**src/rtl/lib_cpu_pkg.sv**
```systemverilog
// lib_cpu_pkg: shared CPU types for the EXECUTE/MEM-WB interface and system registers
package lib_cpu_pkg;

    localparam int XLEN      = 32;
    localparam int EX_MEM_AW = 6;

    // Architectural system registers fed back to decode (107 bits)
    typedef struct packed {
        logic [XLEN-1:0] pc;
        logic            intr_en;
        logic [XLEN-1:0] intr_pc;
        logic [XLEN-1:0] intr_vec;
        logic            ack;
        logic            tx_req;
        logic [7:0]      tx_data;
    } sysreg_t;

    // One EXECUTE record per instruction (148 bits)
    typedef struct packed {
        logic                 w_rd;
        logic [XLEN-1:0]      x_rd;
        logic                 mem_r_req;
        logic                 mem_w_req;
        logic [EX_MEM_AW-1:0] mem_addr;
        sysreg_t              sr;
    } execute_t;

    typedef enum logic [1:0] {
        IDLE,
        COMMIT,
        LD_ISSUE,
        LD_WAIT
    } wb_state_e;

    localparam sysreg_t SYSREG_RESET = '0;

    // A store request wins over a simultaneous read request
    function automatic logic is_load(input execute_t ex);
        return ex.mem_r_req & ~ex.mem_w_req;
    endfunction

endpackage

```
**src/rtl/mem_wb_stage.sv**
```systemverilog
// mem_wb_stage: memory / write-back stage; performs data-memory access, commits
// the register-file write and holds the committed system registers.
//   clk, rst        clock, asynchronous active-high reset
//   ex_valid/ready  EXECUTE handshake (ex_in + rd_idx transfer on valid & ready)
//   dmem_*          single-port data RAM (read data one cycle after a read enable)
//   rf_*            register-file write port
//   sr_q            committed system registers (ack / tx_req are one-cycle pulses)
//   retire          one-cycle pulse per completed instruction
module mem_wb_stage
    import lib_cpu_pkg::*;
#(
    parameter int REG_AW   = 4,
    parameter bit ZERO_REG = 1'b1,
    parameter int MEM_AW   = 6
) (
    input  logic              clk,
    input  logic              rst,
    input  logic              ex_valid,
    output logic              ex_ready,
    input  execute_t          ex_in,
    input  logic [REG_AW-1:0] rd_idx,
    output logic              dmem_en,
    output logic              dmem_we,
    output logic [MEM_AW-1:0] dmem_addr,
    output logic [31:0]       dmem_wdata,
    input  logic [31:0]       dmem_rdata,
    output logic              rf_we,
    output logic [REG_AW-1:0] rf_waddr,
    output logic [31:0]       rf_wdata,
    output sysreg_t           sr_q,
    output logic              retire
);

    wb_state_e         state, state_d;
    execute_t          hold;
    logic [REG_AW-1:0] hold_idx;
    logic              accept;
    logic              rf_en;

    always_comb begin
        accept  = ex_valid & ex_ready;
        rf_en   = hold.w_rd & ~hold.mem_w_req & ~(ZERO_REG && hold_idx == '0);
        state_d = state == IDLE     ? (accept ? (is_load(ex_in) ? LD_ISSUE : COMMIT) : IDLE) :
                  state == LD_ISSUE ? LD_WAIT :
                  state == LD_WAIT  ? COMMIT  : IDLE;
    end

    always_ff @(posedge clk or posedge rst) begin
        if (rst) state <= IDLE;
        else     state <= state_d;
    end

    always_ff @(posedge clk or posedge rst) begin
        if (rst) begin
            hold       <= '0;
            hold_idx   <= '0;
            ex_ready   <= 1'b1;
            dmem_en    <= 1'b0;
            dmem_we    <= 1'b0;
            dmem_addr  <= '0;
            dmem_wdata <= '0;
            rf_we      <= 1'b0;
            rf_waddr   <= '0;
            rf_wdata   <= '0;
            retire     <= 1'b0;
            sr_q       <= SYSREG_RESET;
        end else begin
            // Registered ready lags the state by one cycle, so it stays low
            // through the first IDLE cycle after a commit.
            ex_ready   <= (state == IDLE) & ~accept;
            dmem_en    <= 1'b0;
            dmem_we    <= 1'b0;
            rf_we      <= 1'b0;
            retire     <= 1'b0;
            sr_q.ack   <= 1'b0;
            sr_q.tx_req <= 1'b0;
            if (accept) begin
                hold     <= ex_in;
                hold_idx <= rd_idx;
            end
            if (state == LD_ISSUE) begin
                dmem_en   <= 1'b1;
                dmem_addr <= MEM_AW'(hold.mem_addr);
            end
            if (state == COMMIT) begin
                sr_q   <= hold.sr;
                retire <= 1'b1;
                if (hold.mem_w_req) begin
                    dmem_en    <= 1'b1;
                    dmem_we    <= 1'b1;
                    dmem_addr  <= MEM_AW'(hold.mem_addr);
                    dmem_wdata <= hold.x_rd;
                end else begin
                    // The read enable goes out at the end of LD_ISSUE, the RAM
                    // returns data during LD_WAIT's successor, so load data is
                    // sampled straight off dmem_rdata while in COMMIT.
                    rf_we    <= rf_en;
                    rf_waddr <= hold_idx;
                    rf_wdata <= is_load(hold) ? dmem_rdata : hold.x_rd;
                end
            end
        end
    end

endmodule

```
**config.mk**
```make
export PLATFORM = ihp-sg13g2
export DESIGN_NAME = mem_wb_stage
export DESIGN_NICKNAME = d
export VERILOG_FILES = /design/src/rtl/lib_cpu_pkg.sv /design/src/rtl/mem_wb_stage.sv
export SDC_FILE = /design/constraint.sdc
export NUM_CORES = 1
export LEC_CHECK = 0
export ABC_CLOCK_PERIOD_IN_PS = 22800
export BUFFER_PORTS_ARGS = -buffer_cell sg13g2_buf_2
export CAP_MARGIN = 20
export CELL_PAD_IN_SITES_DETAIL_PLACEMENT = 1
export CELL_PAD_IN_SITES_GLOBAL_PLACEMENT = 1
export CORE_MARGIN = 20
export CORE_UTILIZATION = 48
export CTS_BUF_LIST = sg13g2_buf_8 sg13g2_buf_16
export DETAILED_ROUTE_END_ITERATION = 10
export PLACE_DENSITY = 0.88
export SLEW_MARGIN = 20
export SYNTH_ARGS = -nofsm -noshare
export SYNTH_HDL_FRONTEND = slang
export SYNTH_SLANG_ARGS = --single-unit
```
**constraint.sdc**
```tcl
create_clock -name clk -period 22.8 [get_ports clk]
set_input_delay 4.56 -clock clk [delete_from_list [all_inputs] [get_ports clk]]
set_output_delay 4.56 -clock clk [all_outputs]
set_load 0.05 [all_outputs]
```
**ihp-sg13g2_excerpts/config.mk**
```make
# Some lines of ihp-sg13g2/config.mk
# A value set with ?= is a default, which the design's own settings replace.
export DONT_USE_CELLS += \
sg13g2_lgcp_1 \
sg13g2_sighold \
sg13g2_slgcp_1 \
sg13g2_dfrbp_2
export MIN_ROUTING_LAYER    ?= Metal2
export MAX_ROUTING_LAYER    ?= Metal5
```
**ihp-sg13g2_excerpts/tech.lef**
```lef
# Some lines of ihp-sg13g2/lef/sg13g2_tech.lef
LAYER Metal1
  TYPE ROUTING ;
  DIRECTION HORIZONTAL ;
  PITCH 0.42 ;
  WIDTH 0.16 ;
END Metal1
LAYER Metal2
  TYPE ROUTING ;
  DIRECTION VERTICAL ;
  PITCH 0.48 ;
  WIDTH 0.20 ;
END Metal2
LAYER Metal3
  TYPE ROUTING ;
  DIRECTION HORIZONTAL ;
  PITCH 0.42 ;
  WIDTH 0.20 ;
END Metal3
LAYER Metal4
  TYPE ROUTING ;
  DIRECTION VERTICAL ;
  PITCH 0.48 ;
  WIDTH 0.20 ;
END Metal4
LAYER Metal5
  TYPE ROUTING ;
  DIRECTION HORIZONTAL ;
  PITCH 0.42 ;
  WIDTH 0.20 ;
END Metal5
# Some lines of ihp-sg13g2/lef/sg13g2_stdcell.lef
SITE CoreSite
  CLASS CORE ;
  SIZE 0.48 BY 3.78 ;
END CoreSite
```
**ihp-sg13g2_excerpts/setRC.tcl**
```tcl
# Some lines of ihp-sg13g2/setRC.tcl
# Resistance in kohm and capacitance in pF, per um of wire. Final timing uses extracted values instead.
set_layer_rc -layer Metal2 -resistance 2.53519E-03 -capacitance 1.69121E-04
set_layer_rc -layer Metal3 -resistance 1.54329E-03 -capacitance 1.82832E-04
set_layer_rc -layer Metal4 -resistance 6.31424E-04 -capacitance 1.66454E-04
set_layer_rc -layer Metal5 -resistance 6.84051E-04 -capacitance 8.57431E-05
set_wire_rc -signal -resistance 2.07259E-03 -capacitance 1.73072E-04
set_wire_rc -clock -resistance 2.48603E-03 -capacitance 1.44812E-04
```
**ihp-sg13g2_excerpts/cells.lib**
```liberty
/* Excerpt of the cell library that the flow read, with its values unchanged. It holds, for a
   selection of cell families, the type with the most instances after synthesis (run 1). Some cells
   of the worst setup path after layout (run 1) are included. Some of that path's arcs have their
   delay table, in full. Of an arc's conditions, only those that set its delay on the path are kept.
   The other tables are samples, cut to their first index points. Other cells, attributes and tables
   are omitted. */
/* ihp-sg13g2/lib/sg13g2_stdcell_typ_1p20V_25C.lib */
library (sg13g2_stdcell_typ_1p20V_25C) {
  delay_model : table_lookup;
  capacitive_load_unit (1,pf);
  leakage_power_unit : "1pW";
  time_unit : "1ns";
  voltage_unit : "1V";
  nom_temperature : 25;
  nom_voltage : 1.2;
  operating_conditions (sg13g2_stdcell_typ_1p20V_25C) {
    process : 1;
    temperature : 25;
    voltage : 1.2;
  }
  lu_table_template (TIMING_DELAY_7x7ds1) {
    variable_1 : input_net_transition;
    variable_2 : total_output_net_capacitance;
  }
  power_lut_template (passive_POWER_7x1ds1) {
    variable_1 : input_transition_time;
  }
  cell (sg13g2_buf_1) {
    area : 7.2576;
    pin (X) {
      direction : "output";
      function : "A";
      timing () {
        related_pin : "A";
        timing_sense : positive_unate;
        timing_type : combinational;
        cell_rise (TIMING_DELAY_7x7ds1) {
          index_1 ("0.0186, 0.0966, 0.174, 0.3294, 0.6408, 1.263, 2.5074");
          index_2 ("0.001, 0.0234, 0.039, 0.0648, 0.108, 0.18, 0.3");
          values ( \
            "0.0497009, 0.115315, 0.158891, 0.230819, 0.350969, 0.551218, 0.884669", \
            "0.0829743, 0.149228, 0.192875, 0.26469, 0.385024, 0.585176, 0.91895", \
            "0.103788, 0.170779, 0.214343, 0.286279, 0.406452, 0.606907, 0.940268", \
            "0.132908, 0.202704, 0.246186, 0.317797, 0.437829, 0.63809, 0.971759", \
            "0.172056, 0.249008, 0.292117, 0.363637, 0.483223, 0.683356, 1.01661", \
            "0.224761, 0.315172, 0.358203, 0.429152, 0.5489, 0.747993, 1.08054", \
            "0.295565, 0.406667, 0.45348, 0.525325, 0.64542, 0.845755, 1.1786" \
          );
        }
      }
    }
    pin (A) {
      direction : "input";
      capacitance : 0.00226339;
      rise_capacitance : 0.00229273;
      fall_capacitance : 0.00223405;
    }
  }
  cell (sg13g2_buf_2) {
    area : 9.072;
    cell_leakage_power : 181.545;
    pin (X) {
      direction : "output";
      function : "A";
    }
    pin (A) {
      direction : "input";
      capacitance : 0.00261926;
      rise_capacitance : 0.002663;
      fall_capacitance : 0.00257552;
    }
  }
  cell (sg13g2_dfrbpq_1) {
    area : 48.9888;
    cell_leakage_power : 510.516;
    pin (Q) {
      direction : "output";
      function : "IQ";
    }
    pin (CLK) {
      direction : "input";
      capacitance : 0.00276968;
      rise_capacitance : 0.00296935;
      fall_capacitance : 0.00253673;
      internal_power () {
        rise_power (passive_POWER_7x1ds1) {
          index_1 ("0.0186, 0.0966, 0.174");
          values ( \
            "0.0110468, 0.0106605, 0.0106869" \
          );
        }
      }
    }
    pin (D) {
      direction : "input";
      capacitance : 0.00141962;
      rise_capacitance : 0.00140953;
      fall_capacitance : 0.00142972;
    }
    pin (RESET_B) {
      direction : "input";
      capacitance : 0.00508666;
      rise_capacitance : 0.00509659;
      fall_capacitance : 0.00507838;
    }
    ff (IQ,IQN) {
      clear : "RESET_B'";
      clocked_on : "CLK";
      next_state : "D";
    }
  }
  cell (sg13g2_mux2_1) {
    area : 18.144;
    cell_leakage_power : 246.339;
    pin (X) {
      direction : "output";
      function : "(!S*A0)+(S*A1)";
      timing () {
        related_pin : "S";
        timing_sense : negative_unate;
        timing_type : combinational;
        when : "(A0 * !A1)";
        cell_fall (TIMING_DELAY_7x7ds1) {
          index_1 ("0.0186, 0.0966, 0.174, 0.3294, 0.6408, 1.263, 2.5074");
          index_2 ("0.001, 0.0234, 0.039, 0.0648, 0.108, 0.18, 0.3");
          values ( \
            "0.138607, 0.204684, 0.240811, 0.299048, 0.395457, 0.555442, 0.821987", \
            "0.171992, 0.237997, 0.274246, 0.332492, 0.428918, 0.58914, 0.855724", \
            "0.193266, 0.259153, 0.295551, 0.353757, 0.450214, 0.610351, 0.876965", \
            "0.223782, 0.289763, 0.326061, 0.384371, 0.480781, 0.640974, 0.90745", \
            "0.268417, 0.334422, 0.370815, 0.429111, 0.525507, 0.685743, 0.952196", \
            "0.330238, 0.396961, 0.433315, 0.491585, 0.588106, 0.748273, 1.01484", \
            "0.412935, 0.481315, 0.517845, 0.576458, 0.672935, 0.833431, 1.0999" \
          );
        }
      }
    }
    pin (A0) {
      direction : "input";
      capacitance : 0.00278055;
      rise_capacitance : 0.00282301;
      fall_capacitance : 0.00273808;
    }
    pin (A1) {
      direction : "input";
      capacitance : 0.00288461;
      rise_capacitance : 0.0029269;
      fall_capacitance : 0.00284232;
    }
    pin (S) {
      direction : "input";
      capacitance : 0.00505031;
      rise_capacitance : 0.00509659;
      fall_capacitance : 0.00500403;
    }
  }
}
```
# Cells and area after synthesis (run 1), for the excerpt's cell types
# synth_cell_usage
cell_type	count	total_area_um2
mux2_1	363	6586.3
dfrbpq_1	340	16656.2
buf_2	32	290.3
buf_1	5	36.3
other types (13)	26	344.7
all cells	766	23913.8

# Cell delays on the worst setup path of the routed design (run 1)
# Loads are pin plus wire capacitance. Wire resistance can move a delay away from a plain table lookup.
# layout_path_start
path_type	input-to-reg
port_arrival_ns	4.5600
# layout_path_arcs
cell_type	arc	edge_in_out	input_wire_delay_ns	input_slew_ns	load_pF	cell_delay_ns	out_arrival_ns
buf_2	A -> X	rise -> rise	0.0001	0.0002	0.0041	0.0520	4.6121
nor2b_1	B_N -> Y	rise -> rise	0.0000	0.0198	0.0368	0.2805	4.8926
buf_1	A -> X	rise -> rise	0.0007	0.3125	0.0446	0.2579	5.1512
buf_1	A -> X	rise -> rise	0.0010	0.1875	0.0541	0.2585	5.4107
buf_1	A -> X	rise -> rise	0.0013	0.2252	0.0584	0.2777	5.6897
buf_1	A -> X	rise -> rise	0.0016	0.2422	0.0546	0.2709	5.9622
buf_1	A -> X	rise -> rise	0.0007	0.2271	0.0517	0.2602	6.2231
mux2_1	S -> X	rise -> fall	0.0004	0.2156	0.0048	0.2126	6.4362
# layout_path_end
arrival_ns	6.4362
required_ns	22.9896
slack_ns	16.5533

==> metrics.yaml, run 1 <==
cells_and_area:
  stdcell_count: 1258
  area_delta_synth_final_pct: 25.31
  drive_gt1_share_pct: 34.34
  diodes: 0
  fill_cells: 2576
  regArea_um2: 16660
  multi_input_area_um2: 6744
  nNetsFinal: 1441
synth:
  synth_top_area_cell: "dfrbpq_1"
  yosys_warnings: 1
  synth_area_leaders: "dfrbpq_1, mux2_1, buf_2"
  ys_seq_elements: 340
  ys_top_cells_by_count: "mux2_1, dfrbpq_1, buf_2"
  synth_cell_type_count: 17
  synth_top_area_share_pct: 69.65
  synth_flop_cell: "dfrbpq_1"
  syn_area_per_cell_um2: 31.22
  synth_most_common_cell: "mux2_1"
  synth_cells: 766
  synth_area_um2: 23910
  synth_fp_nets: 953
  ys_seq_area_share_pct: 69.65
placed_design:
  placed_cells: 1200
  dp_slack_ps: 16210
  hpwl_um: 41550
  routabilityCongestion: 0.6144
  port_buffers: 372
grt:
  antenna_found_initial: 0
  grt_pass1_vias: 9144
  grtUsageTotal_pct: 9.943
  grt_max_degree: 9
  grt_pass1_wl_um: 77150
  grt_overflow_total: 0
clock_tree:
  cts_buffer_depth: 3
  numCtsBuffers: 52
  cts-hold-fix-buffers: 0
  clk_pin_slew_worst_paths_ps: 30
  cts_root_buf: "buf_8"
  ctsResizeCount: 0
  post-cts-setup-buffer-count: 0
  tritoncts: "done"
  clock_latency_ps: 320
  cts.sinks: 340
  h-tree-depth: 3
pwr:
  power_frac_seq_pct: 51.0
  p_clk_share_pct: 19.0
  p_sw_uw: 755.0
  p_total_uw: 2659
  power_leakage_uw: 1.331
  pwr_density_cell_nw_per_um2: 88.73
  share_comb_of_total_power_pct: 30.0
  vdd_drop_max_mv: 0.9885
  cell_internal_pwr_uw: 1903
  p_sw_share_pct: 28.39
outcome:
  status: "finished clean"
route:
  viasPerCell: 6.221
  metal4_length_um: 492
  drc: 0
  wl_metal3_um: 25560
  first_iter_violations: 387
  finalWirelength_um: 53420
  drtAntennaViolNets: 0
  dr.pass1.iters: 4
  drt-metal2-wl_um: 27370
  avgRoutedWirePerCell_um: 42.47
  vias: 7826
sta:
  fmax_mhz: 160.1
  rsz0062_at_grt: "false"
  fin_crit_ps: 6247
  fin_ws_ps: 16550
  slew_violations: 0
  setup_viol: 0
  fin_setup_tns_ps: 0
  fanout_violations: 0
  hold_viol: 0
  skew_ps: 11.30
  finalCritPeriodShare_pct: 27.40
  relSlewSlack_pct: 76.38
  worstMarginPinSlew_ps: 592.3
run:
  cap_violations: 0
die:
  io_pins: 373
  die_width_um: 263.2
  core-area_um2: 48830
  start_util_pct: 48.97
  num_rows: 58
  taps: 0
  die_area_um2: 69280
  dieHeight_um: 263.2
worst_setup_path:
  cp_top_family: "buffers and inverters"
  critical_path_class: "input pin to flop"
  critPathMostFrequentCell: "buf_1"
  slowest_delay_ps: 280
  timing.critical_path.required_ps: 22990
  critPathArrivalTime_ps: 6440
  crit_fanout: 8
  crit_slowest_cell: "nor2b_1"
  critPathBufInv: 6
  worstSetupEndpointType: "flop"
  crit_path_start_kind: "input pin"
  path_cells: "buf_2 -> nor2b_1 -> buf_1 -> buf_1 -> buf_1 -> buf_1 -> buf_1 -> mux2_1"
hold_path:
  min_path_type: "flop to flop"
==> kinds of logic after synthesis <==
logic type | count (synthesis) | synth area share, %
buffers and inverters | 48 | 2.147
flip-flops | 340 | 69.65
AND/OR/NAND/NOR | 12 | 0.5463
multiplexers | 363 | 27.54
AO/OA/AOI/OAI | 3 | 0.1138
==> final cells by class <==
cell class	count	area share (%)
Inverter	4	0.07266
Clock inverter	1	0.03633
Clock buffer	57	7.974
Timing Repair Buffer	478	13.83
Multi-Input combinational cell	378	22.51
Sequential cell	340	55.58
==> layout by cell type, fill, tap and decap left out, drive strengths merged <==
master / n
buf: 535
or3: 1
mux2: 363
or4: 1
a21oi: 1
nand3b: 1
and2: 2
inv: 5
dfrbpq: 340
o21ai: 2
nor2b: 4
nor2: 1
nand2b: 1
and3: 1
==> final timing paths <==
kind,from,end,slack (ps),cells after the start
min,hold[9],sr_q[9],280,1
max,ex_valid,hold[76],16550,8
min in group asynchronous,rst,hold[123],4610,2
min reg2reg,hold[9],sr_q[9],280,1
max reg2reg,state[0],sr_q[36],20450,9
max in group asynchronous,rst,sr_q[100],16650,8
==> per-layer routing <==
metal | global-route usage (%) | vias up | part of all wire, %
Metal5 | 0 | - | 0
Metal4 | 0 | 0 | 0.92
Metal3 | 16.91 | 55 | 48
Metal2 | 23.52 | 3780 | 51
Metal1 | - | 3991 | -
==> power groups by stage <==
| stage | Clock, uW | Combinational, uW | Sequential (uW) |
|---|---|---|---|
| after global routing | 528 | 839 | 1380 |
| after global placement | 0 | 778 | 1350 |
| after CTS | 508 | 805 | 1360 |
| after detailed placement | 0 | 798 | 1360 |
| final | 504 | 799 | 1360 |
| after floorplan | 0 | 334 | 1590 |
==> per-stage QoR <==
step | hold WS, ps | utilization [%] | area [um^2]
2_1_floorplan | 254.1 | - | 23910
3_3_place_gp | 269.2 | 56.45 | 27570
3_5_place_dp | 273.5 | 56.45 | 27570
4_1_cts | 281.3 | 61.37 | 29970
5_1_grt | 290.3 | 61.37 | 29970
6_report | 275.0 | 61.37 | 29970
==> state kept, by name, summed over array words and instances, names as in the netlist, 2 cells and up <==
name,cells
sr_q,107
dmem_wdata,32
state,2
hold_idx,4
dmem_addr,6
rf_wdata,32
rf_waddr,4
hold,148
Note: power is estimated with default switching activity, not from simulation.
==> run 2, diff against run 1 <==
ABC_AREA = 1   (was default)
ABC_CLOCK_PERIOD_IN_PS = 5100   (was 22800)
CORE_UTILIZATION = 40   (was 48)
PLACE_DENSITY = 0.79   (was 0.88)
clock period = 5.1 ns   (was 22.8 ns; I/O delays follow)
==> metrics.yaml, run 2 <==
worst_setup_path:
  crit_slowest_cell: "buf_1"
  path_cells: "buf_2 -> nand2_2 -> buf_1 -> buf_1 -> buf_1 -> buf_1 -> buf_1 -> nor2_1 -> a21oi_1"
  critPathBufInv: 6  # unchanged
  worstSetupEndpointType: "flop"
  critical_path_class: "input pin to flop"
  cp_top_family: "buffers and inverters"
  crit_fanout: 8  # unchanged
  slowest_delay_ps: 230  # -50 ps
  timing.critical_path.required_ps: 5280  # -17710 ps
  crit_path_start_kind: "input pin"
  critPathMostFrequentCell: "buf_1"
  critPathArrivalTime_ps: 2410  # -4030 ps
placed_design:
  hpwl_um: 45580  # +9.7%
  routabilityCongestion: 0.6066  # -1.3%
  dp_slack_ps: 2550  # -13660 ps
  dpl_cell_area_um2: 28380  # +3.0%
  port_buffers: 372  # unchanged
grt:
  grt_overflow_total: 0  # unchanged
  grt_max_degree: 9  # unchanged
  antenna_found_initial: 0  # unchanged
  grt_pass1_vias: 10581  # +16%
  grtUsageTotal_pct: 8.901  # -1.0 points
  grt_pass1_wl_um: 85520  # +11%
pwr:
  vdd_drop_max_mv: 9.297  # +840%
  power_leakage_uw: 2.016  # +52%
  pwr_density_cell_nw_per_um2: 383.6  # +330%
sta:
  fin_crit_ps: 2233
  fanout_violations: 0  # unchanged
  skew_ps: 7.102  # -4.200 ps
  finalCritPeriodShare_pct: 43.79
  fin_setup_tns_ps: 0  # unchanged
  setup_viol: 0  # unchanged
  relSlewSlack_pct: 88.67  # +12 points
  fin_ws_ps: 2867  # -13690 ps
  slew_violations: 0  # unchanged
  worstMarginPinSlew_ps: 284.0  # -308.3 ps
  fmax_mhz: 447.7
  rsz0062_at_grt: "false"
  hold_viol: 0  # unchanged
route:
  avgRoutedWirePerCell_um: 37.26  # -12%
  drc: 0  # unchanged
  viasPerCell: 5.921  # -4.8%
  first_iter_violations: 338  # -13%
  vias: 9236  # +18%
  dr.pass1.iters: 4  # unchanged
  drtAntennaViolNets: 0  # unchanged
  finalWirelength_um: 58120  # +8.8%
clock_tree:
  clock_latency_ps: 320  # about the same
  numCtsBuffers: 52  # unchanged
  ctsResizeCount: 0  # unchanged
  post-cts-setup-buffer-count: 0  # unchanged
  clk_pin_slew_worst_paths_ps: 30  # about the same
  tritoncts: "done"
  cts.sinks: 340  # unchanged
  cts-hold-fix-buffers: 0  # unchanged
  cts_root_buf: "buf_8"
  cts_buffer_depth: 3  # unchanged
  h-tree-depth: 3  # unchanged
die:
  start_util_pct: 40.71  # -8.3 points
  num_rows: 65  # +12%
  io_pins: 373  # unchanged
  die_area_um2: 84000  # +21%
  dieHeight_um: 289.8  # +10%
  taps: 0  # unchanged
  die_width_um: 289.8  # +10%
  core-area_um2: 61330  # +26%
cells_and_area:
  top_regs: "hold x148, sr_q x107"
  drive_gt1_share_pct: 30.19  # -4.1 points
  diodes: 0  # unchanged
  regArea_um2: 16660  # unchanged
  nNetsFinal: 1743  # +21%
  multi_input_area_um2: 7045  # +4.5%
  final_common_cell: "buf_2"
  post-route-cell-area_um2: 30780  # +2.7%
  final_cell_mix: "buf_2, dfrbpq_1, mux2_1, nand2_1, buf_1"
  fill_cells: 3771  # +46%
  top_register: "hold"
  area_delta_synth_final_pct: 23.30
  largest_reg_flops: 148  # unchanged
synth:
  synth_cell_type_count: 20  # +3
  yosys_warnings: 1  # unchanged
  synth_area_um2: 24970  # +4.4%
  synth_fp_nets: 1239  # +30%
  ys_top_cells_by_count: "dfrbpq_1, mux2_1, nand2_1"
  ys_seq_elements: 340  # unchanged
  ys_seq_area_share_pct: 66.72  # -2.9 points
  synth_most_common_cell: "dfrbpq_1"
  syn_area_per_cell_um2: 23.73  # -24%
  synth_top_area_cell: "dfrbpq_1"
  synth_cells: 1052  # +37%
  synth_top_area_share_pct: 66.72  # -2.9 points
  synth_flop_cell: "dfrbpq_1"
  synth_area_leaders: "dfrbpq_1, mux2_1, nand2_1"
hold_path:
  min_path_type: "flop to flop"
run:
  cap_violations: 0  # unchanged
outcome:
  status: "finished clean"
-- run 2: cell types whose count changed after synthesis, sizes merged, moves of 2 or more --
cell | before | now
a21oi | 1 | 37
and2 | 2 | 0
buf | 44 | 61
inv | 4 | 50
mux2 | 363 | 214
nand2 | 0 | 223
nand3 | 0 | 40
nor2 | 1 | 40
nor2b | 4 | 2
o21ai | 2 | 43
-- run 2: logic make-up after synthesis --
group	share of synthesized area (%)
compound gates	2.907
buf+inv	5.065
flops	66.72
mux	15.55
simple gates	9.760
-- run 2: routing by layer --
metal | GRT usage, % | vias up | wire (um) | share of wire, %
Metal1 | - | 4786 | - | -
Metal2 | 20.81 | 4389 | 30030 | 52
Metal3 | 15.28 | 59 | 27800 | 48
Metal4 | 0.05090 | 2 | 287 | 0.49
Metal5 | 0 | - | 6 | 0.010
-- run 2: area by class of cell --
| class | count | share of cell area (%) |
|---|---|---|
| sequential | 340 | 54.11 |
| multi-input combinational | 601 | 22.89 |
| timing repair buffer | 511 | 14.25 |
| clock buffer | 57 | 7.763 |
| inverter | 50 | 0.9607 |
| clock inverter | 1 | 0.03536 |
-- run 2: final timing paths --
check | from | end | slack [ps] | cells past startpoint
max | ex_valid | hold[140] | 2870 | 9
min | hold[9] | sr_q[9] | 270 | 1
max reg2reg | state[1] | sr_q[51] | 3090 | 9
min reg2reg | hold[9] | sr_q[9] | 270 | 1
max in group asynchronous | rst | hold[109] | 2910 | 8
min in group asynchronous | rst | hold[37] | 1180 | 3
-- run 2: report_power, final --
part / total (uW) / switching [uW] / internal (uW)
logic: 3560 / 2230 / 1330
clock network: 2270 / 776 / 1490
registers: 5980 / 544 / 5430
total: 11800 / 3550 / 8250
-- run 2: worst reg2reg max path, stage by stage, from the launching register on --
cell and delay, ps:
dfrbpq_1 220, inv_4 40, nand2_2 60, buf_1 200, buf_1 190, buf_1 210
buf_1 230, buf_1 250, buf_1 280, mux2_1 220
-- run 2: per-stage QoR --
stage / utilization, % / cells / total power, uW / hold slack [ps]
CTS: 50.20 / 1560 / 11880 / 276.4
global route: 50.20 / 1560 / 12280 / 296.3
floorplan: - / 1052 / 8532 / 256.7
finish: 50.20 / 1560 / 11810 / 274.0
global placement: 46.28 / 1502 / 9466 / 274.5
detailed placement: 46.28 / 1502 / 9567 / 270.8
==> run 3, diff against run 2 <==
ABC_AREA = 0   (was 1)
ABC_CLOCK_PERIOD_IN_PS = 2300   (was 5100)
CORE_UTILIZATION = 45   (was 40)
PLACE_DENSITY = 0.83   (was 0.79)
clock period = 2.3 ns   (was 5.1 ns; I/O delays follow)
==> metrics.yaml, run 3 (same netlist as run 1, synthesis figures left out) <==
outcome:
  status: "finished clean"
die:
  die_width_um: 270.5  # -6.7%
  die_area_um2: 73180  # -13%
  dieHeight_um: 270.5  # -6.7%
  io_pins: 373  # unchanged
  taps: 0  # unchanged
  core-area_um2: 52150  # -15%
  start_util_pct: 45.86  # +5.1 points
  num_rows: 60  # -7.7%
route:
  finalWirelength_um: 54100  # -6.9%
  avgRoutedWirePerCell_um: 42.50  # +14%
  viasPerCell: 6.253  # +5.6%
  first_iter_violations: 286  # -15%
  drc: 0  # unchanged
  metal4_length_um: 396  # +38%
  wl_metal3_um: 25420  # -8.5%
  drtAntennaViolNets: 0  # unchanged
  drt-metal2-wl_um: 28280  # -5.8%
  vias: 7960  # -14%
  dr.pass1.iters: 4  # unchanged
cells_and_area:
  area_delta_synth_final_pct: 26.45
  top_regs: "hold x148, sr_q x107"
  multi_input_area_um2: 6744  # -4.3%
  largest_reg_flops: 148  # unchanged
  top_register: "hold"
  final_common_cell: "buf_2"
  stdcell_count: 1273  # -18%
  final_cell_mix: "buf_2, mux2_1, dfrbpq_1, buf_1, buf_16"
  drive_gt1_share_pct: 36.14  # +5.9 points
  fill_cells: 2836  # -25%
  nNetsFinal: 1456  # -16%
  diodes: 0  # unchanged
  regArea_um2: 16660  # unchanged
placed_design:
  port_buffers: 372  # unchanged
  hpwl_um: 41920  # -8.0%
  routabilityCongestion: 0.6090  # +0.40%
  placed_cells: 1215  # -19%
sta:
  fmax_mhz: 581.3
  finalCritPeriodShare_pct: 74.79
  rsz0062_at_grt: "false"
  setup_viol: 0  # unchanged
  fin_setup_tns_ps: 0  # unchanged
  fin_crit_ps: 1720
  slew_violations: 0  # unchanged
  fanout_violations: 0  # unchanged
  skew_ps: 7.507  # +0.4051 ps
  worstMarginPinSlew_ps: 765.3  # +481.3 ps
  hold_viol: 0  # unchanged
  relSlewSlack_pct: 69.48  # -19 points
worst_setup_path:
  cp_top_family: "buffers and inverters"
  crit_path_start_kind: "flop"
  critPathArrivalTime_ps: 1910  # -500 ps
  crit_slowest_cell: "buf_1"
  worstSetupEndpointType: "flop"
  path_cells: "nor2b_2 -> buf_1 -> buf_1 -> buf_1 -> mux2_1"
  crit_fanout: 8  # unchanged
  critPathMostFrequentCell: "buf_1"
  cp.depth: 5  # -4
  timing.critical_path.required_ps: 2490  # -2790 ps
  slowest_delay_ps: 300  # +70 ps
  reg2reg_depth: 5  # -4
  critical_path_class: "flop to flop"
  critPathBufInv: 3  # -3
clock_tree:
  cts_buffer_depth: 3  # unchanged
  cts-hold-fix-buffers: 0  # unchanged
  numCtsBuffers: 52  # unchanged
  clk_pin_slew_worst_paths_ps: 30  # about the same
  post-cts-setup-buffer-count: 0  # unchanged
  cts.sinks: 340  # unchanged
  h-tree-depth: 3  # unchanged
  tritoncts: "done"
  cts_root_buf: "buf_8"
  clock_latency_ps: 320  # about the same
  ctsResizeCount: 0  # unchanged
grt:
  grtUsageTotal_pct: 9.499  # +0.60 points
  grt_max_degree: 9  # unchanged
  grt_pass1_vias: 9113  # -14%
  grt_overflow_total: 0  # unchanged
  antenna_found_initial: 0  # unchanged
  grt_pass1_wl_um: 78070  # -8.7%
pwr:
  pwr_density_cell_nw_per_um2: 874.9  # +130%
  vdd_drop_max_mv: 9.728  # +4.6%
  power_leakage_uw: 1.534  # -24%
run:
  cap_violations: 0  # unchanged
hold_path:
  min_path_type: "flop to flop"
  min_path_cells: 1  # unchanged
[run 3: layout make-up]
class	count	share of cell area, %
Sequential cell	340	55.08
Multi-Input combinational cell	378	22.30
Timing Repair Buffer	493	14.59
Clock buffer	57	7.902
Inverter	4	0.09000
Clock inverter	1	0.03600
[run 3: path summary, 6_finish.rpt]
check	from	endpoint	slack (ps)
max reg2reg	state[0]	sr_q[16]	580
min reg2reg	hold[147]	rf_we	280
min	hold[147]	rf_we	280
max in group asynchronous	rst	hold[61]	1140
min in group asynchronous	rst	hold[123]	470
max	state[0]	sr_q[16]	580
[run 3: metrics by stage]
stage | total power, uW | hold slack, ps | worst slack [ps] | cell area (um^2) | utilization, %
global route | 27340 | 284.9 | 416.1 | 30240 | 57.99
CTS | 26590 | 287.2 | 529.1 | 30240 | 57.99
floorplan | 18890 | 254.1 | 156.0 | 23920 | -
detailed placement | 21450 | 272.4 | 445.7 | 27840 | 53.39
global placement | 21190 | 272.4 | 593.9 | 27830 | 53.37
finish | 26460 | 280.6 | 579.8 | 30240 | 57.99
[run 3: per-layer routing]
metal	track usage [%]	share of wire, %
Metal4	0.05330	0.73
Metal3	15.94	47
Metal5	0	0
Metal2	22.68	52
[run 3: worst register-to-register path: cells and delay by family, from the launching register on]
kind                   cells  stage delay [ps]
muxes                      1              230
and+or+nand+nor            1              260
buffers and inverters      3              880
DFF                        1              230
[run 3: power by group]
group	internal, uW	switching (uW)	total (uW)
combinational	3500	4550	8050
clock	3310	1730	5040
sequential	12100	1230	13400
total	18900	7510	26500
